### config.mk
export PLATFORM = asap7
export DESIGN_NAME = chip8_timers
export DESIGN_NICKNAME = d
export VERILOG_FILES = /design/src/rtl/chip8_timers.sv
export SDC_FILE = /design/constraint.sdc
export NUM_CORES = 1
export LEC_CHECK = 0
export BUFFER_PORTS_ARGS = -buffer_cell BUFx3_ASAP7_75t_R
export CORE_UTILIZATION = 60
export CORNER = BC
export DETAILED_ROUTE_END_ITERATION = 7
export GPL_ROUTABILITY_DRIVEN = 0
export HOLD_SLACK_MARGIN = 5.0
export PLACE_DENSITY_LB_ADDON = 0.15
export SLEW_MARGIN = 25
export SYNTH_ARGS = -nofsm -noshare
export SYNTH_HDL_FRONTEND = slang
export SYNTH_SLANG_ARGS = --single-unit
### constraint.sdc
# times in ps, capacitances in fF
create_clock -name clk_in -period 400 [get_ports clk_in]
set_clock_uncertainty 20 [all_clocks]
set_input_delay 40 -clock clk_in [delete_from_list [all_inputs] [get_ports clk_in]]
set_output_delay 40 -clock clk_in [all_outputs]
set_load 10 [all_outputs]
### src/rtl/chip8_timers.sv
// CHIP-8 style countdown timers (delay/sound) driven by a shared prescaler.
// Optional macro CHIP8_TIMER_EXPIRE_EN adds the expire_out pulse port.
module chip8_timers #(
    parameter int  NUM_TIMERS = 2,
    parameter int  WIDTH      = 8,
    parameter int  CLK_HZ     = 100_000_000,
    parameter int  TICK_HZ    = 60,
    localparam int SELW       = (NUM_TIMERS > 1) ? $clog2(NUM_TIMERS) : 1
) (
    input  logic                  clk_in,
    input  logic                  rst_in,
    input  logic                  en_in,
    input  logic                  wr_en_in,
    input  logic [SELW-1:0]       wr_sel_in,
    input  logic [WIDTH-1:0]      wr_data_in,
    input  logic [SELW-1:0]       rd_sel_in,
    output logic [WIDTH-1:0]      rd_data_out,
    output logic [NUM_TIMERS-1:0] active_out,
    output logic                  tick_out
`ifdef CHIP8_TIMER_EXPIRE_EN
    ,
    output logic [NUM_TIMERS-1:0] expire_out
`endif
);

    localparam int DIV = CLK_HZ / TICK_HZ;
    localparam int PW  = (DIV > 1) ? $clog2(DIV) : 1;
    localparam logic [PW-1:0] LAST = PW'(DIV - 1);

    logic [PW-1:0]    cnt;
    logic             tick;
    logic [WIDTH-1:0] tmr [NUM_TIMERS];
    logic [WIDTH-1:0] rd_mux;
    logic [NUM_TIMERS-1:0] load_hit;

    assign tick = en_in && (cnt == LAST);

    // Decode which timer (if any) the load strobe targets
    always_comb begin
        load_hit = '0;
        for (int i = 0; i < NUM_TIMERS; i++) begin
            load_hit[i] = wr_en_in && (wr_sel_in == SELW'(i));
        end
    end

    // Prescaler: counts only while enabled, freezes otherwise
    always_ff @(posedge clk_in) begin
        if (rst_in) begin
            cnt <= '0;
        end else if (en_in) begin
            cnt <= (cnt == LAST) ? '0 : cnt + PW'(1);
        end
    end

    // Timer registers: load beats tick, zero saturates
    always_ff @(posedge clk_in) begin
        if (rst_in) begin
            for (int i = 0; i < NUM_TIMERS; i++) begin
                tmr[i] <= '0;
            end
        end else begin
            for (int i = 0; i < NUM_TIMERS; i++) begin
                if (load_hit[i]) begin
                    tmr[i] <= wr_data_in;
                end else if (tick && (tmr[i] != '0)) begin
                    tmr[i] <= tmr[i] - WIDTH'(1);
                end
            end
        end
    end

    // Readback select; out-of-range index reads as zero
    always_comb begin
        rd_mux = '0;
        for (int i = 0; i < NUM_TIMERS; i++) begin
            if (rd_sel_in == SELW'(i)) begin
                rd_mux = tmr[i];
            end
        end
    end

    // Registered readback and tick pulse
    always_ff @(posedge clk_in) begin
        if (rst_in) begin
            rd_data_out <= '0;
            tick_out    <= 1'b0;
        end else begin
            rd_data_out <= rd_mux;
            tick_out    <= tick;
        end
    end

    // Nonzero flags straight from the timer registers
    always_comb begin
        active_out = '0;
        for (int i = 0; i < NUM_TIMERS; i++) begin
            active_out[i] = (tmr[i] != '0);
        end
    end

`ifdef CHIP8_TIMER_EXPIRE_EN
    // Expiry pulse only for a tick-driven 1->0 step not overridden by a load
    always_ff @(posedge clk_in) begin
        if (rst_in) begin
            expire_out <= '0;
        end else begin
            for (int i = 0; i < NUM_TIMERS; i++) begin
                expire_out[i] <= tick && !load_hit[i]
                                 && (tmr[i] == WIDTH'(1));
            end
        end
    end
`endif

endmodule

## Word-level counts from Yosys, hierarchy flattened

Memory sizes are Yosys's and may differ from the RTL's.
Index checks and enable logic that the tools add are counted.

| word-level totals | value |
|---|---|
| flip-flop bits (word level) | 30 |
| memory bits (writable) | 16 |
| input port bits | 14 |
| output and inout port bits | 11 |
| word-level logic and storage cells | 42 |
| memories | 1 |

Memories:

| name | words | width | rd ports | clocked after Yosys merged registers in | wr ports | RTL line | source |
|---|---|---|---|---|---|---|---|
| tmr | 2 | 8 | 2 | 0 | 2 | 32 | `logic [WIDTH-1:0] tmr [NUM_TIMERS];` |

| cells by class | value |
|---|---|
| add/sub/neg operators | 3 |
| equality and inequality tests | 1 |
| mux-type cells | 22 |
| bitwise gates (word level) | 5 |
| reduce and logical (&&, ||, !) cells | 7 |

Operators by type and width:

| kind | count |
|---|---|
| $mux 8 | 5 |
| $add 21x1->21 const B | 1 |
| $eq 21x21->1 const B | 1 |
| $mux 21 | 1 |
| $mux 1 | 16 |
| $reduce_bool 8->1 | 2 |
| $sub 8x1->8 const B | 2 |
| $logic_and 1x1->1 | 5 |
| $or 1x1->1 | 4 |
| $not 1->1 | 1 |

## Depth between registers and ports, before layout

Gate-level depths: netlist (run 1).

| depth | value |
|---|---|
| depth in word-level cells | 8 |
| depth in mapped cells | 8 |
| mapped depth without buffers | 6 |

## Worst setup path before layout (run 1)

No wires, ideal clock.

| timing path | value |
|---|---|
| kind | reg2reg |
| from | reg cnt[1] |
| to | reg cnt[18] |
| setup time | 14.9 ps |
| arrival | 207.5 ps |
| data required time | 365.1 ps |
| setup slack | 157.6 ps |
| stages on the path, launching flop included | 7 |
| buffers on the path | 0 |
| period minus slack after synthesis | 242.4 ps |
| cells stage by stage | DFFHQNx1 > OR2x2 > OR5x1 > OR3x1 > OR4x1 > XOR2x2 > AND2x4 |

| between the ends | value |
|---|---|
| word-level cells in the longest chain between the ends | 2 |
| elaborated cells between the ends (all ways) | 3 |
| those cells by class | add/sub: 1; eq/ne: 1; mux: 1 |

RTL lines:

| element | RTL line | source |
|---|---|---|
| start: declaration | 30 | `logic [PW-1:0] cnt;` |
| start signal: assignment | 51 | `cnt <= (cnt == LAST) ? '0 : cnt + PW'(1);` |
| $add 21x1->21 or $eq 21x21->1 (tied branches) | 51 |  |
| $mux 21 (*) | 51 |  |

Mark *: on every way between the ends. The rest lies on a longest branch, timed or not.
A chain may end at the register's enable or synchronous reset.

==> results of run 1 <==
## report_power, final
| part | switching [mW] | internal (mW) |
|---|---|---|
| Clock | 0.0543 | 0.0350 |
| Combinational | 0.0348 | 0.0268 |
| Sequential | 0.00665 | 0.179 |
| Total | 0.0958 | 0.241 |
## cell usage after synthesis, types with 7 or more instances
| library cell | n |
|---|---|
| AND2x2_ASAP7_75t_R | 13 |
| AO21x1_ASAP7_75t_R | 10 |
| DFFHQNx1_ASAP7_75t_R | 46 |
| NOR2x1_ASAP7_75t_R | 8 |
| OA211x2_ASAP7_75t_R | 10 |
| AND4x1_ASAP7_75t_R | 7 |
| OR4x1_ASAP7_75t_R | 8 |
| AND3x1_ASAP7_75t_R | 24 |
| INVx1_ASAP7_75t_R | 32 |
| BUFx2_ASAP7_75t_R | 8 |
| XOR2x2_ASAP7_75t_R | 7 |
| OR3x1_ASAP7_75t_R | 11 |
| NAND2x1_ASAP7_75t_R | 21 |
## registers in the layout, summed over array words and instances (netlist names)
name / cells
cnt: 21
tmr: 16
rd_data_out: 8
tick_out: 1
## layer usage
metal,track usage [%],vias up,routed length [µm]
M7,0,-,0
M6,0,0,0
M5,1.92,0,11
M4,2.76,17,64
M3,14.9,136,256
M2,19.8,1250,227
M1,-,953,-
## per-stage QoR
stage,total power [mW],util [%],cell area [µm²],cells,hold WS (ps)
2_1_floorplan,0.242,-,33.9,258,22.3
3_3_place_gp,0.252,67.0,36.4,323,26.8
3_5_place_dp,0.252,67.0,36.4,323,27.9
4_1_cts,0.337,69.5,37.8,340,5.63
5_1_grt,0.346,69.8,37.9,342,5.80
6_report,0.337,69.8,37.9,342,6.36
## worst max-delay path, delay by kind of cell (launching register included)
family                 cells  cell delay (ps)
DFF                        1               57
and+or+nand+nor            2               78
buffers and inverters      2               35
## final cells by class
class	instances	area (µm²)
clock buffer	8	0.714
fill	296	16.4
inverter	33	1.46
multi-input combinational	166	17.9
sequential	46	13.4
tap	54	1.57
timing repair buffer	35	2.90
## how the worst min path moves through the flow
stage | slack [ps] | endpoint | from | cells after the start
global route | 6 | tmr[0][0] | wr_data_in[0] | 3
finish | 6 | tmr[0][0] | wr_data_in[0] | 3
detailed placement | 28 | cnt[11] | cnt[11] | 2
floorplan | 22 | tmr[1][7] | wr_data_in[7] | 1
CTS | 6 | tmr[0][0] | wr_data_in[0] | 3
global placement | 27 | cnt[11] | cnt[11] | 2
## cells by family (layout without fill, tap and decap cells)
kind of cell | after synthesis | after routing | synth area share [%]
compound gates | 47 | 47 | 16.8
flops | 46 | 46 | 39.5
simple gates | 106 | 106 | 29.7
xor+xnor | 13 | 13 | 6.15
buf+inv | 46 | 76 | 7.82
==> run summary, run 1 <==
- Std-Cell Rows: 27
- setup repair after global routing missed its margin: false
- reported leakage power: 23.3 nW
- post-synthesis net count: 272
- share of layout cells above drive strength 1: 33.7%
- origin of the critical flop-to-flop path: cnt[7]
- sequential cell area fraction in the yosys report: 39.5%
- final critical-path share of the clock period: 68.7%
- Final Net Count: 301
- Seq cells post-synth: 46
- worst r2r path cells: 6
- clock-pin slew reported for the worst setup and hold paths after clock tree synthesis: 31 ps
- leading cell types in the layout, fill and taps excluded: DFFHQNx1_ASAP7_75t_R (46), INVx1_ASAP7_75t_R (32), AND3x1_ASAP7_75t_R (24), BUFx3_ASAP7_75t_R (24), NAND2x1_ASAP7_75t_R (21)
- Setup crit start kind: flop
- final-report max-slew violation count: 0
- IO Pins: 25
- quantity of hold-fixing buffers added after cts: 9
- total inserted antenna cells: 0
- slowest cell on the critical path: DFFHQNx1_ASAP7_75t_R
- data arrival time at the worst-slack endpoint: 215 ps
- power density normalized to cell area: 8890 nW/µm²
- Max stage delay on crit path: 57 ps
- count of routing violations after the opening detailed-route iteration: 49
- commonest non-fill, non-tap cell in the layout: DFFHQNx1_ASAP7_75t_R
- Clock Latency Late Sink: 41 ps
- signed area change from the synthesized netlist to the final layout: 11.8%
- count of input and output buffers: 24
- cells taking the most area after synthesis: DFFHQNx1_ASAP7_75t_R (40%), AND3x1_ASAP7_75t_R (6.2%), NAND2x1_ASAP7_75t_R (5.4%)
- Core Box Area: 54.3 µm²
- number of maximum-capacitance constraint violations: 0
- cell chosen for the clock root: BUFx2_ASAP7_75t_R
- via count: 2356
- Max Freq: 3640 MHz
- worst-case register-to-register setup slack: 137 ps
- async set or reset register ratio after synthesis: 0%
- Worst Path Required: 340 ps
- final routed DRC violation total: 0
- worst setup path end: active_out[1]
- Hold Vio Cnt, Final: 0
- CTS tree: built
- post-detailed-route count of antenna-violating nets: 0
- setup TNS: 0 ps
- first-pass GRT wire length: 938 µm
- number of H-tree levels: 2
- gate count after technology mapping: 258
- final worst path period need: 275 ps
- crit path capture type: output pin
- slew at the pin closest to its max-slew limit: 99.0 ps
- final worst setup slack: 125 ps
- crit path launch: tmr[1][3]
- path type of the worst min-delay path: in -> reg
- warning count from the yosys run: 1
- share of Yosys cell area claimed by the top area cell type: 39.5%
- effective utilization at floorplan: 62.5%
- largest net degree at the start of global routing: 21
- Die X-Extent: 9.52 µm
- detailed-placement wirelength estimate: 422 µm
- Finish-stage setup viols: 0
- worst flop-to-flop path endpoint: tmr[1][0]
- number of buffers created by CTS: 5
- sum of overflow across all layers after global routing: 0
- worst ir drop on vdd: 1.83 mV
- CP Class: reg -> out
- library cell occupying the most area in the post-synthesis netlist: DFFHQNx1_ASAP7_75t_R
- Avg Cell Area, Syn: 0.132 µm²
- total routing usage reported by global routing: 8.07%
- Die ar.: 90.6 µm²
- cell area after synthesis: 33.9 µm²
- count of cells resized by post-cts repair: 0
- total setup buffers inserted after CTS: 0
- Max-Slew Margin vs Limit: 69.0%
- status: finished, final reports clean
- ys flop type: DFFHQNx1_ASAP7_75t_R
- Vias per Instance: 6.89
- count of unique library cells instantiated by Yosys: 35
- detailed-route wire length: 560 µm
- via count of the first global-routing pass: 2187
- worst-path cell chain: AND5x2 -> INVx2 -> OR4x1 -> BUFx3
- Chip Height: 9.52 µm
- total clock sinks: 46
- drt first pass iters: 4
- pre-CTS setup slack: 137 ps
- average detailed-routed wire length per instance: 1.64 µm
- buffers from clock root to sink, at most: 2
- Crit Path Max Fanout: 6
Note: power is estimated with default switching activity, not from simulation.
==> run 2: changes to the inputs <==
- CORE_UTILIZATION: 60 -> 59
- clock period: 400 -> 280 ps (I/O delays scaled with it)
==> run 2 against run 1 <==
Sequential share of layout area shrank 1.4 points. Worst setup slack lost 110 ps. Via count grew 3.2%. Critical path depth is the same. Clock power grew 58%. Final area grew 4.2%. First-iteration DRC count grew 37%. Final cell count grew 5.8%. Utilization grew 2.4 points. Register-to-register slack lost 100 ps.
==> run summary, run 2 (same netlist as run 1, synthesis figures left out) <==
- detailed-placement wirelength estimate: 419 µm, was 422 µm
- top register by number of flip-flops: cnt, unchanged
- Chip Height: 9.58 µm, was 9.52 µm
- CP Class: reg -> out, unchanged
- GR Util M4: 2.92%, was 2.76%
- total setup buffers inserted after CTS: 0, unchanged
- count of input and output buffers: 24, unchanged
- detailed-route wire length: 578 µm, was 560 µm
- IO Pins: 25, unchanged
- final worst setup slack: 19.4 ps, was 125 ps
- Max-Slew Margin vs Limit: 69.6%, was 69.0%
- count of cells resized by post-cts repair: 0, unchanged
- Core Box Area: 54.7 µm², was 54.3 µm²
- worst ir drop on vdd: 3.79 mV, was 1.83 mV
- leading cell types in the layout, fill and taps excluded: DFFHQNx1_ASAP7_75t_R (46), BUFx2_ASAP7_75t_R (33), INVx1_ASAP7_75t_R (32), was DFFHQNx1_ASAP7_75t_R (46), INVx1_ASAP7_75t_R (32), AND3x1_ASAP7_75t_R (24), BUFx3_ASAP7_75t_R (24), NAND2x1_ASAP7_75t_R (21)
- end-of-flow core utilization: 72.2%, was 69.8%
- Worst Path Required: 232 ps, was 340 ps
- dpl cells: 327, was 323
- Setup crit start kind: flop, unchanged
- power density normalized to cell area: 12600 nW/µm², was 8890 nW/µm²
- M2 Use GR: 20.4%, was 19.8%
- origin of the critical flop-to-flop path: cnt[1], was cnt[7]
- M3 track demand over resource in global routing: 14.9%, about the same
- total inserted antenna cells: 0, unchanged
- total clock sinks: 46, unchanged
- number of flip-flops under the largest register name: 21, unchanged
- sum of overflow across all layers after global routing: 0, unchanged
- drt first pass iters: 3, was 4
- status: finished, final reports clean, unchanged
- average detailed-routed wire length per instance: 1.60 µm, was 1.64 µm
- post-detailed-route count of antenna-violating nets: 0, unchanged
- signed area change from the synthesized netlist to the final layout: 16.5%, was 11.8%
- number of H-tree levels: 2, unchanged
- effective utilization at floorplan: 62.0%, was 62.5%
- Std-Cell Rows: 27, unchanged
- beginning of the worst hold path: wr_data_in[2], was wr_data_in[0]
- crit path launch: tmr[1][3], unchanged
- commonest non-fill, non-tap cell in the layout: DFFHQNx1_ASAP7_75t_R, unchanged
- first-pass GRT wire length: 964 µm, was 938 µm
- final-report max-slew violation count: 0, unchanged
- setup repair after global routing missed its margin: false, unchanged
- data arrival time at the worst-slack endpoint: 213 ps, was 215 ps
- path type of the worst min-delay path: in -> reg, unchanged
- quantity of hold-fixing buffers added after cts: 26, was 9
- total routing usage reported by global routing: 8.27%, was 8.07%
- layer with the highest usage after global routing: M2, unchanged
- power after layout: 0.500 mW, was 0.337 mW
- Finish-stage setup viols: 0, unchanged
- cell area after layout: 39.5 µm², was 37.9 µm²
- Hold Vio Cnt, Final: 0, unchanged
- via count of the first global-routing pass: 2183, was 2187
- buffers from clock root to sink, at most: 2, unchanged
- cell chosen for the clock root: BUFx2_ASAP7_75t_R, unchanged
- largest net degree at the start of global routing: 21, unchanged
- setup TNS: 0 ps, unchanged
- count of routing violations after the opening detailed-route iteration: 67, was 49
- cell area after placement: 36.8 µm², was 36.4 µm²
- Final Net Count: 321, was 301
- reported leakage power: 24.7 nW, was 23.3 nW
- final worst path period need: 261 ps
- number of maximum-capacitance constraint violations: 0, unchanged
- Die ar.: 91.8 µm², was 90.6 µm²
- share of layout cells above drive strength 1: 38.0%, was 33.7%
- CTS tree: built, unchanged
- Non-Filler Instances: 362, was 342
- slew at the pin closest to its max-slew limit: 97.4 ps, was 99.0 ps
- number of buffers created by CTS: 5, unchanged
- Vias per Instance: 6.72, was 6.89
- crit path capture type: output pin, unchanged
- final critical-path share of the clock period: 93.1%
- Crit Path Max Fanout: 6, unchanged
- final-layout fill cell count: 282, was 296
- Clock Latency Late Sink: 41 ps, about the same
- Die X-Extent: 9.58 µm, was 9.52 µm
- registers with the most flip-flops: cnt x21, tmr x16, rd_data_out x8, unchanged
- final routed DRC violation total: 0, unchanged
- smallest hold slack: 5.73 ps, was 6.36 ps
- via count: 2431, was 2356
- clock-pin slew reported for the worst setup and hold paths after clock tree synthesis: 30 ps, was 31 ps
- pre-CTS setup slack: 29.6 ps, was 137 ps
- Max Freq: 3840 MHz
[run 2: changes by cell type in the layout (fill, tap and decap cells not counted)]
cell and delta:
BUFx12_ASAP7_75t_R +1, BUFx2_ASAP7_75t_R +17, BUFx3_ASAP7_75t_R +4, BUFx4f_ASAP7_75t_R -2
[run 2: worst max-delay path: stages, from the launching register on]
cell	delay (ps)
DFFHQNx1_ASAP7_75t_R	57
AND5x2_ASAP7_75t_R	36
INVx2_ASAP7_75t_R	6
OR4x1_ASAP7_75t_R	41
BUFx3_ASAP7_75t_R	28
[run 2: cell type report]
| class | instances | area [µm²] | area share, % |
|---|---|---|---|
| clock buffer | 8 | 0.787 | 1.99 |
| multi-input combinational | 166 | 17.9 | 45.2 |
| timing repair buffer | 55 | 4.42 | 11.2 |
| sequential | 46 | 13.4 | 33.9 |
| inverter | 33 | 1.46 | 3.69 |
| tap | 54 | 1.57 | 3.99 |
[run 2: worst paths after layout]
| kind | endpoint | slack, ps | cells after the start |
|---|---|---|---|
| hold / removal | tmr[1][2] | 6 | 4 |
| setup / recovery | active_out[1] | 19 | 4 |
| hold reg to reg | cnt[2] | 28 | 2 |
| setup reg to reg | cnt[13] | 32 | 6 |
[run 2: report_power, final]
group / switching (mW) / internal, mW / leakage [nW]
combinational: 0.0508 / 0.0420 / 16.6
sequential: 0.00955 / 0.256 / 7.52
clock: 0.0794 / 0.0616 / 0.576
total: 0.140 / 0.360 / 24.7
[run 2: metal layers]
| layer | wire length (µm) | up-vias |
|---|---|---|
| M5 | 16 | 0 |
| M3 | 254 | 141 |
| M2 | 242 | 1280 |
| M6 | 0 | 0 |
| M1 | - | 993 |
| M4 | 63 | 17 |
| M7 | 0 | - |
==> run 3: changes to the inputs <==
--- a/config.mk
+++ b/config.mk
@@ -14,2 +14,3 @@
 export PLACE_DENSITY_LB_ADDON = 0.15
+export REMOVE_ABC_BUFFERS = 1
 export SLEW_MARGIN = 25
==> constraint.sdc (replaced) <==
# times in ps, capacitances in fF
create_clock -name clk_in -period 280 [get_ports clk_in]
set_clock_uncertainty 20 [all_clocks]
set_input_delay 14 -clock clk_in [delete_from_list [all_inputs] [get_ports clk_in]]
set_output_delay 14 -clock clk_in [all_outputs]
set_load 10 [all_outputs]
==> run 3 against run 2 <==
Worst hold slack worse by 0.20 ps. Combinational power up 11%. Sequential power about the same. Wire length up 6.4%. Die area unchanged. Register-to-register slack worse by 18 ps. Highest routed layer unchanged.
==> run summary, run 3 (same netlist as run 1, synthesis figures left out) <==
- setup repair after global routing missed its margin: false, unchanged
- Setup crit start kind: flop, unchanged
- Vias per Instance: 6.63, was 6.72
- final routed DRC violation total: 0, unchanged
- Hold Vio Cnt, Final: 0, unchanged
- CTS tree: built, unchanged
- path type of the worst min-delay path: in -> reg, unchanged
- Non-Filler Instances: 385, was 362
- total inserted antenna cells: 0, unchanged
- Std-Cell Rows: 27, unchanged
- worst r2r path cells: 9, was 6
- power density normalized to cell area: 12400 nW/µm², was 12600 nW/µm²
- effective utilization at floorplan: 62.0%, unchanged
- CP Class: reg -> reg, was reg -> out
- number of H-tree levels: 2, unchanged
- detailed-route wire length: 615 µm, was 578 µm
- Max-Slew Margin vs Limit: 69.3%, was 69.6%
- Core Box Area: 54.7 µm², unchanged
- status: finished, final reports clean, unchanged
- Finish-stage setup viols: 0, unchanged
- cell area after layout: 41.2 µm², was 39.5 µm²
- worst-path cell chain: AND4x1 -> AND4x1 -> AND4x2 -> BUFx3 -> AND3x1 -> AO22x1 -> BUFx2 -> AO21x1 -> BUFx2, was AND5x2 -> INVx2 -> OR4x1 -> BUFx3
- total clock sinks: 46, unchanged
- sink of the worst hold path: tmr[1][1], was tmr[1][2]
- post-detailed-route count of antenna-violating nets: 0, unchanged
- final critical-path share of the clock period: 94.9%, was 93.1%
- Chip Height: 9.58 µm, unchanged
- leading cell types in the layout, fill and taps excluded: BUFx2_ASAP7_75t_R (56), DFFHQNx1_ASAP7_75t_R (46), INVx1_ASAP7_75t_R (32), was DFFHQNx1_ASAP7_75t_R (46), BUFx2_ASAP7_75t_R (33), INVx1_ASAP7_75t_R (32)
- share of layout cells above drive strength 1: 42.3%, was 38.0%
- detailed-placement wirelength estimate: 422 µm, was 419 µm
- number of buffers created by CTS: 5, unchanged
- number of flip-flops under the largest register name: 21, unchanged
- final-report max-slew violation count: 0, unchanged
- data arrival time at the worst-slack endpoint: 280 ps, was 213 ps
- first-pass GRT wire length: 1040 µm, was 964 µm
- top register by number of flip-flops: cnt, unchanged
- beginning of the worst hold path: wr_data_in[1], was wr_data_in[2]
- commonest non-fill, non-tap cell in the layout: BUFx2_ASAP7_75t_R, was DFFHQNx1_ASAP7_75t_R
- count of routing violations after the opening detailed-route iteration: 77, was 67
- IO Pins: 25, unchanged
- drt first pass iters: 4, was 3
- Worst Path Required: 294 ps, was 232 ps
- via count: 2551, was 2431
- worst ir drop on vdd: 2.89 mV, was 3.79 mV
- Clock Latency Late Sink: 42 ps, was 41 ps
- reported leakage power: 25.8 nW, was 24.7 nW
- Max Freq: 3760 MHz, was 3840 MHz
- buffers from clock root to sink, at most: 2, unchanged
- worst-case register-to-register setup slack: 14 ps, was 32 ps
- worst flop-to-flop path endpoint: tmr[0][3], was cnt[13]
- sum of overflow across all layers after global routing: 0, unchanged
- count of input and output buffers: 24, unchanged
- cell area after placement: 36.8 µm², unchanged
- Max stage delay on crit path: 54 ps, was 57 ps
- slew at the pin closest to its max-slew limit: 98.4 ps, was 97.4 ps
- count of cells resized by post-cts repair: 0, unchanged
- cell chosen for the clock root: BUFx2_ASAP7_75t_R, unchanged
- Crit Path Max Fanout: 13, was 6
- registers with the most flip-flops: cnt x21, tmr x16, rd_data_out x8, unchanged
- Die X-Extent: 9.58 µm, unchanged
- total routing usage reported by global routing: 8.89%, was 8.27%
- clock-pin slew reported for the worst setup and hold paths after clock tree synthesis: 32 ps, was 30 ps
- setup TNS: 0 ps, unchanged
- signed area change from the synthesized netlist to the final layout: 21.4%, was 16.5%
- Die ar.: 91.8 µm², unchanged
- average detailed-routed wire length per instance: 1.60 µm, about the same
- slowest cell on the critical path: DFFHQNx1_ASAP7_75t_R, unchanged
- crit path capture type: flop, was output pin
- final worst path period need: 266 ps, was 261 ps
- number of maximum-capacitance constraint violations: 0, unchanged
- Final Net Count: 344, was 321
- origin of the critical flop-to-flop path: cnt[7], was cnt[1]
- via count of the first global-routing pass: 2386, was 2183
- dpl cells: 327, unchanged
- depth of the worst hold-timing path: 5, was 4
- largest net degree at the start of global routing: 21, unchanged
==> run 3: metal layers <==
layer	wire [µm]	up-vias	track usage (%)	share of wire, %
M7	0	-	0	0
M6	0	0	0	0
M5	19	0	2.95	3.1
M4	62	18	2.92	10
M3	285	160	16.6	46
M2	248	1334	21.1	40
M1	-	1039	-	-
==> run 3: per-stage QoR <==
stage	hold slack [ps]	utilization [%]	setup slack [ps]	power, mW
finish	5.52	75.3	14.3	0.511
global route	5.12	75.3	6.10	0.522
CTS	5.18	75.1	14.0	0.510
detailed placement	8.56	67.2	29.3	0.362
global placement	8.56	67.2	31.9	0.362
floorplan	-3.70	-	17.6	0.338
==> run 3: layout make-up <==
| class | count | area [µm²] |
|---|---|---|
| flip-flops and latches | 46 | 13.4 |
| repair buffers | 78 | 6.09 |
| fillers | 269 | 13.5 |
| well taps | 54 | 1.57 |
| multi-input cells | 166 | 17.9 |
| clock buffers | 8 | 0.787 |
| inverters | 33 | 1.46 |
==> run 3: worst max-delay path: cells and delay by family (launching register included) <==
family          cells  cell delay [ps]
flops               1               54
buf+inv             3               52
compound gates      2               27
simple gates        4              105
==> run 3: how the worst max path moves through the flow <==
stage / slack, ps / to / cells after the start / start
final: 14 / tmr[0][3] / 9 / cnt[7]
after global routing: 6 / tmr[0][3] / 9 / cnt[7]
after CTS: 14 / tmr[0][3] / 9 / cnt[7]
after detailed placement: 29 / cnt[18] / 6 / cnt[1]
after global placement: 32 / cnt[18] / 6 / cnt[1]
after floorplan: 18 / tmr[1][1] / 6 / tmr[1][3]
==> run 3: where the power goes <==
group / switching [mW] / leakage [nW] / total, mW / internal (mW)
Sequential: 0.00886 / 7.52 / 0.265 / 0.256
Combinational: 0.0543 / 17.7 / 0.103 / 0.0483
Clock: 0.0813 / 0.576 / 0.143 / 0.0617
==> run 3: repair_timing <==
action	in CTS	in global routing
hold endpoints to repair	40	1
setup buffers	0	0
hold buffers	49	1
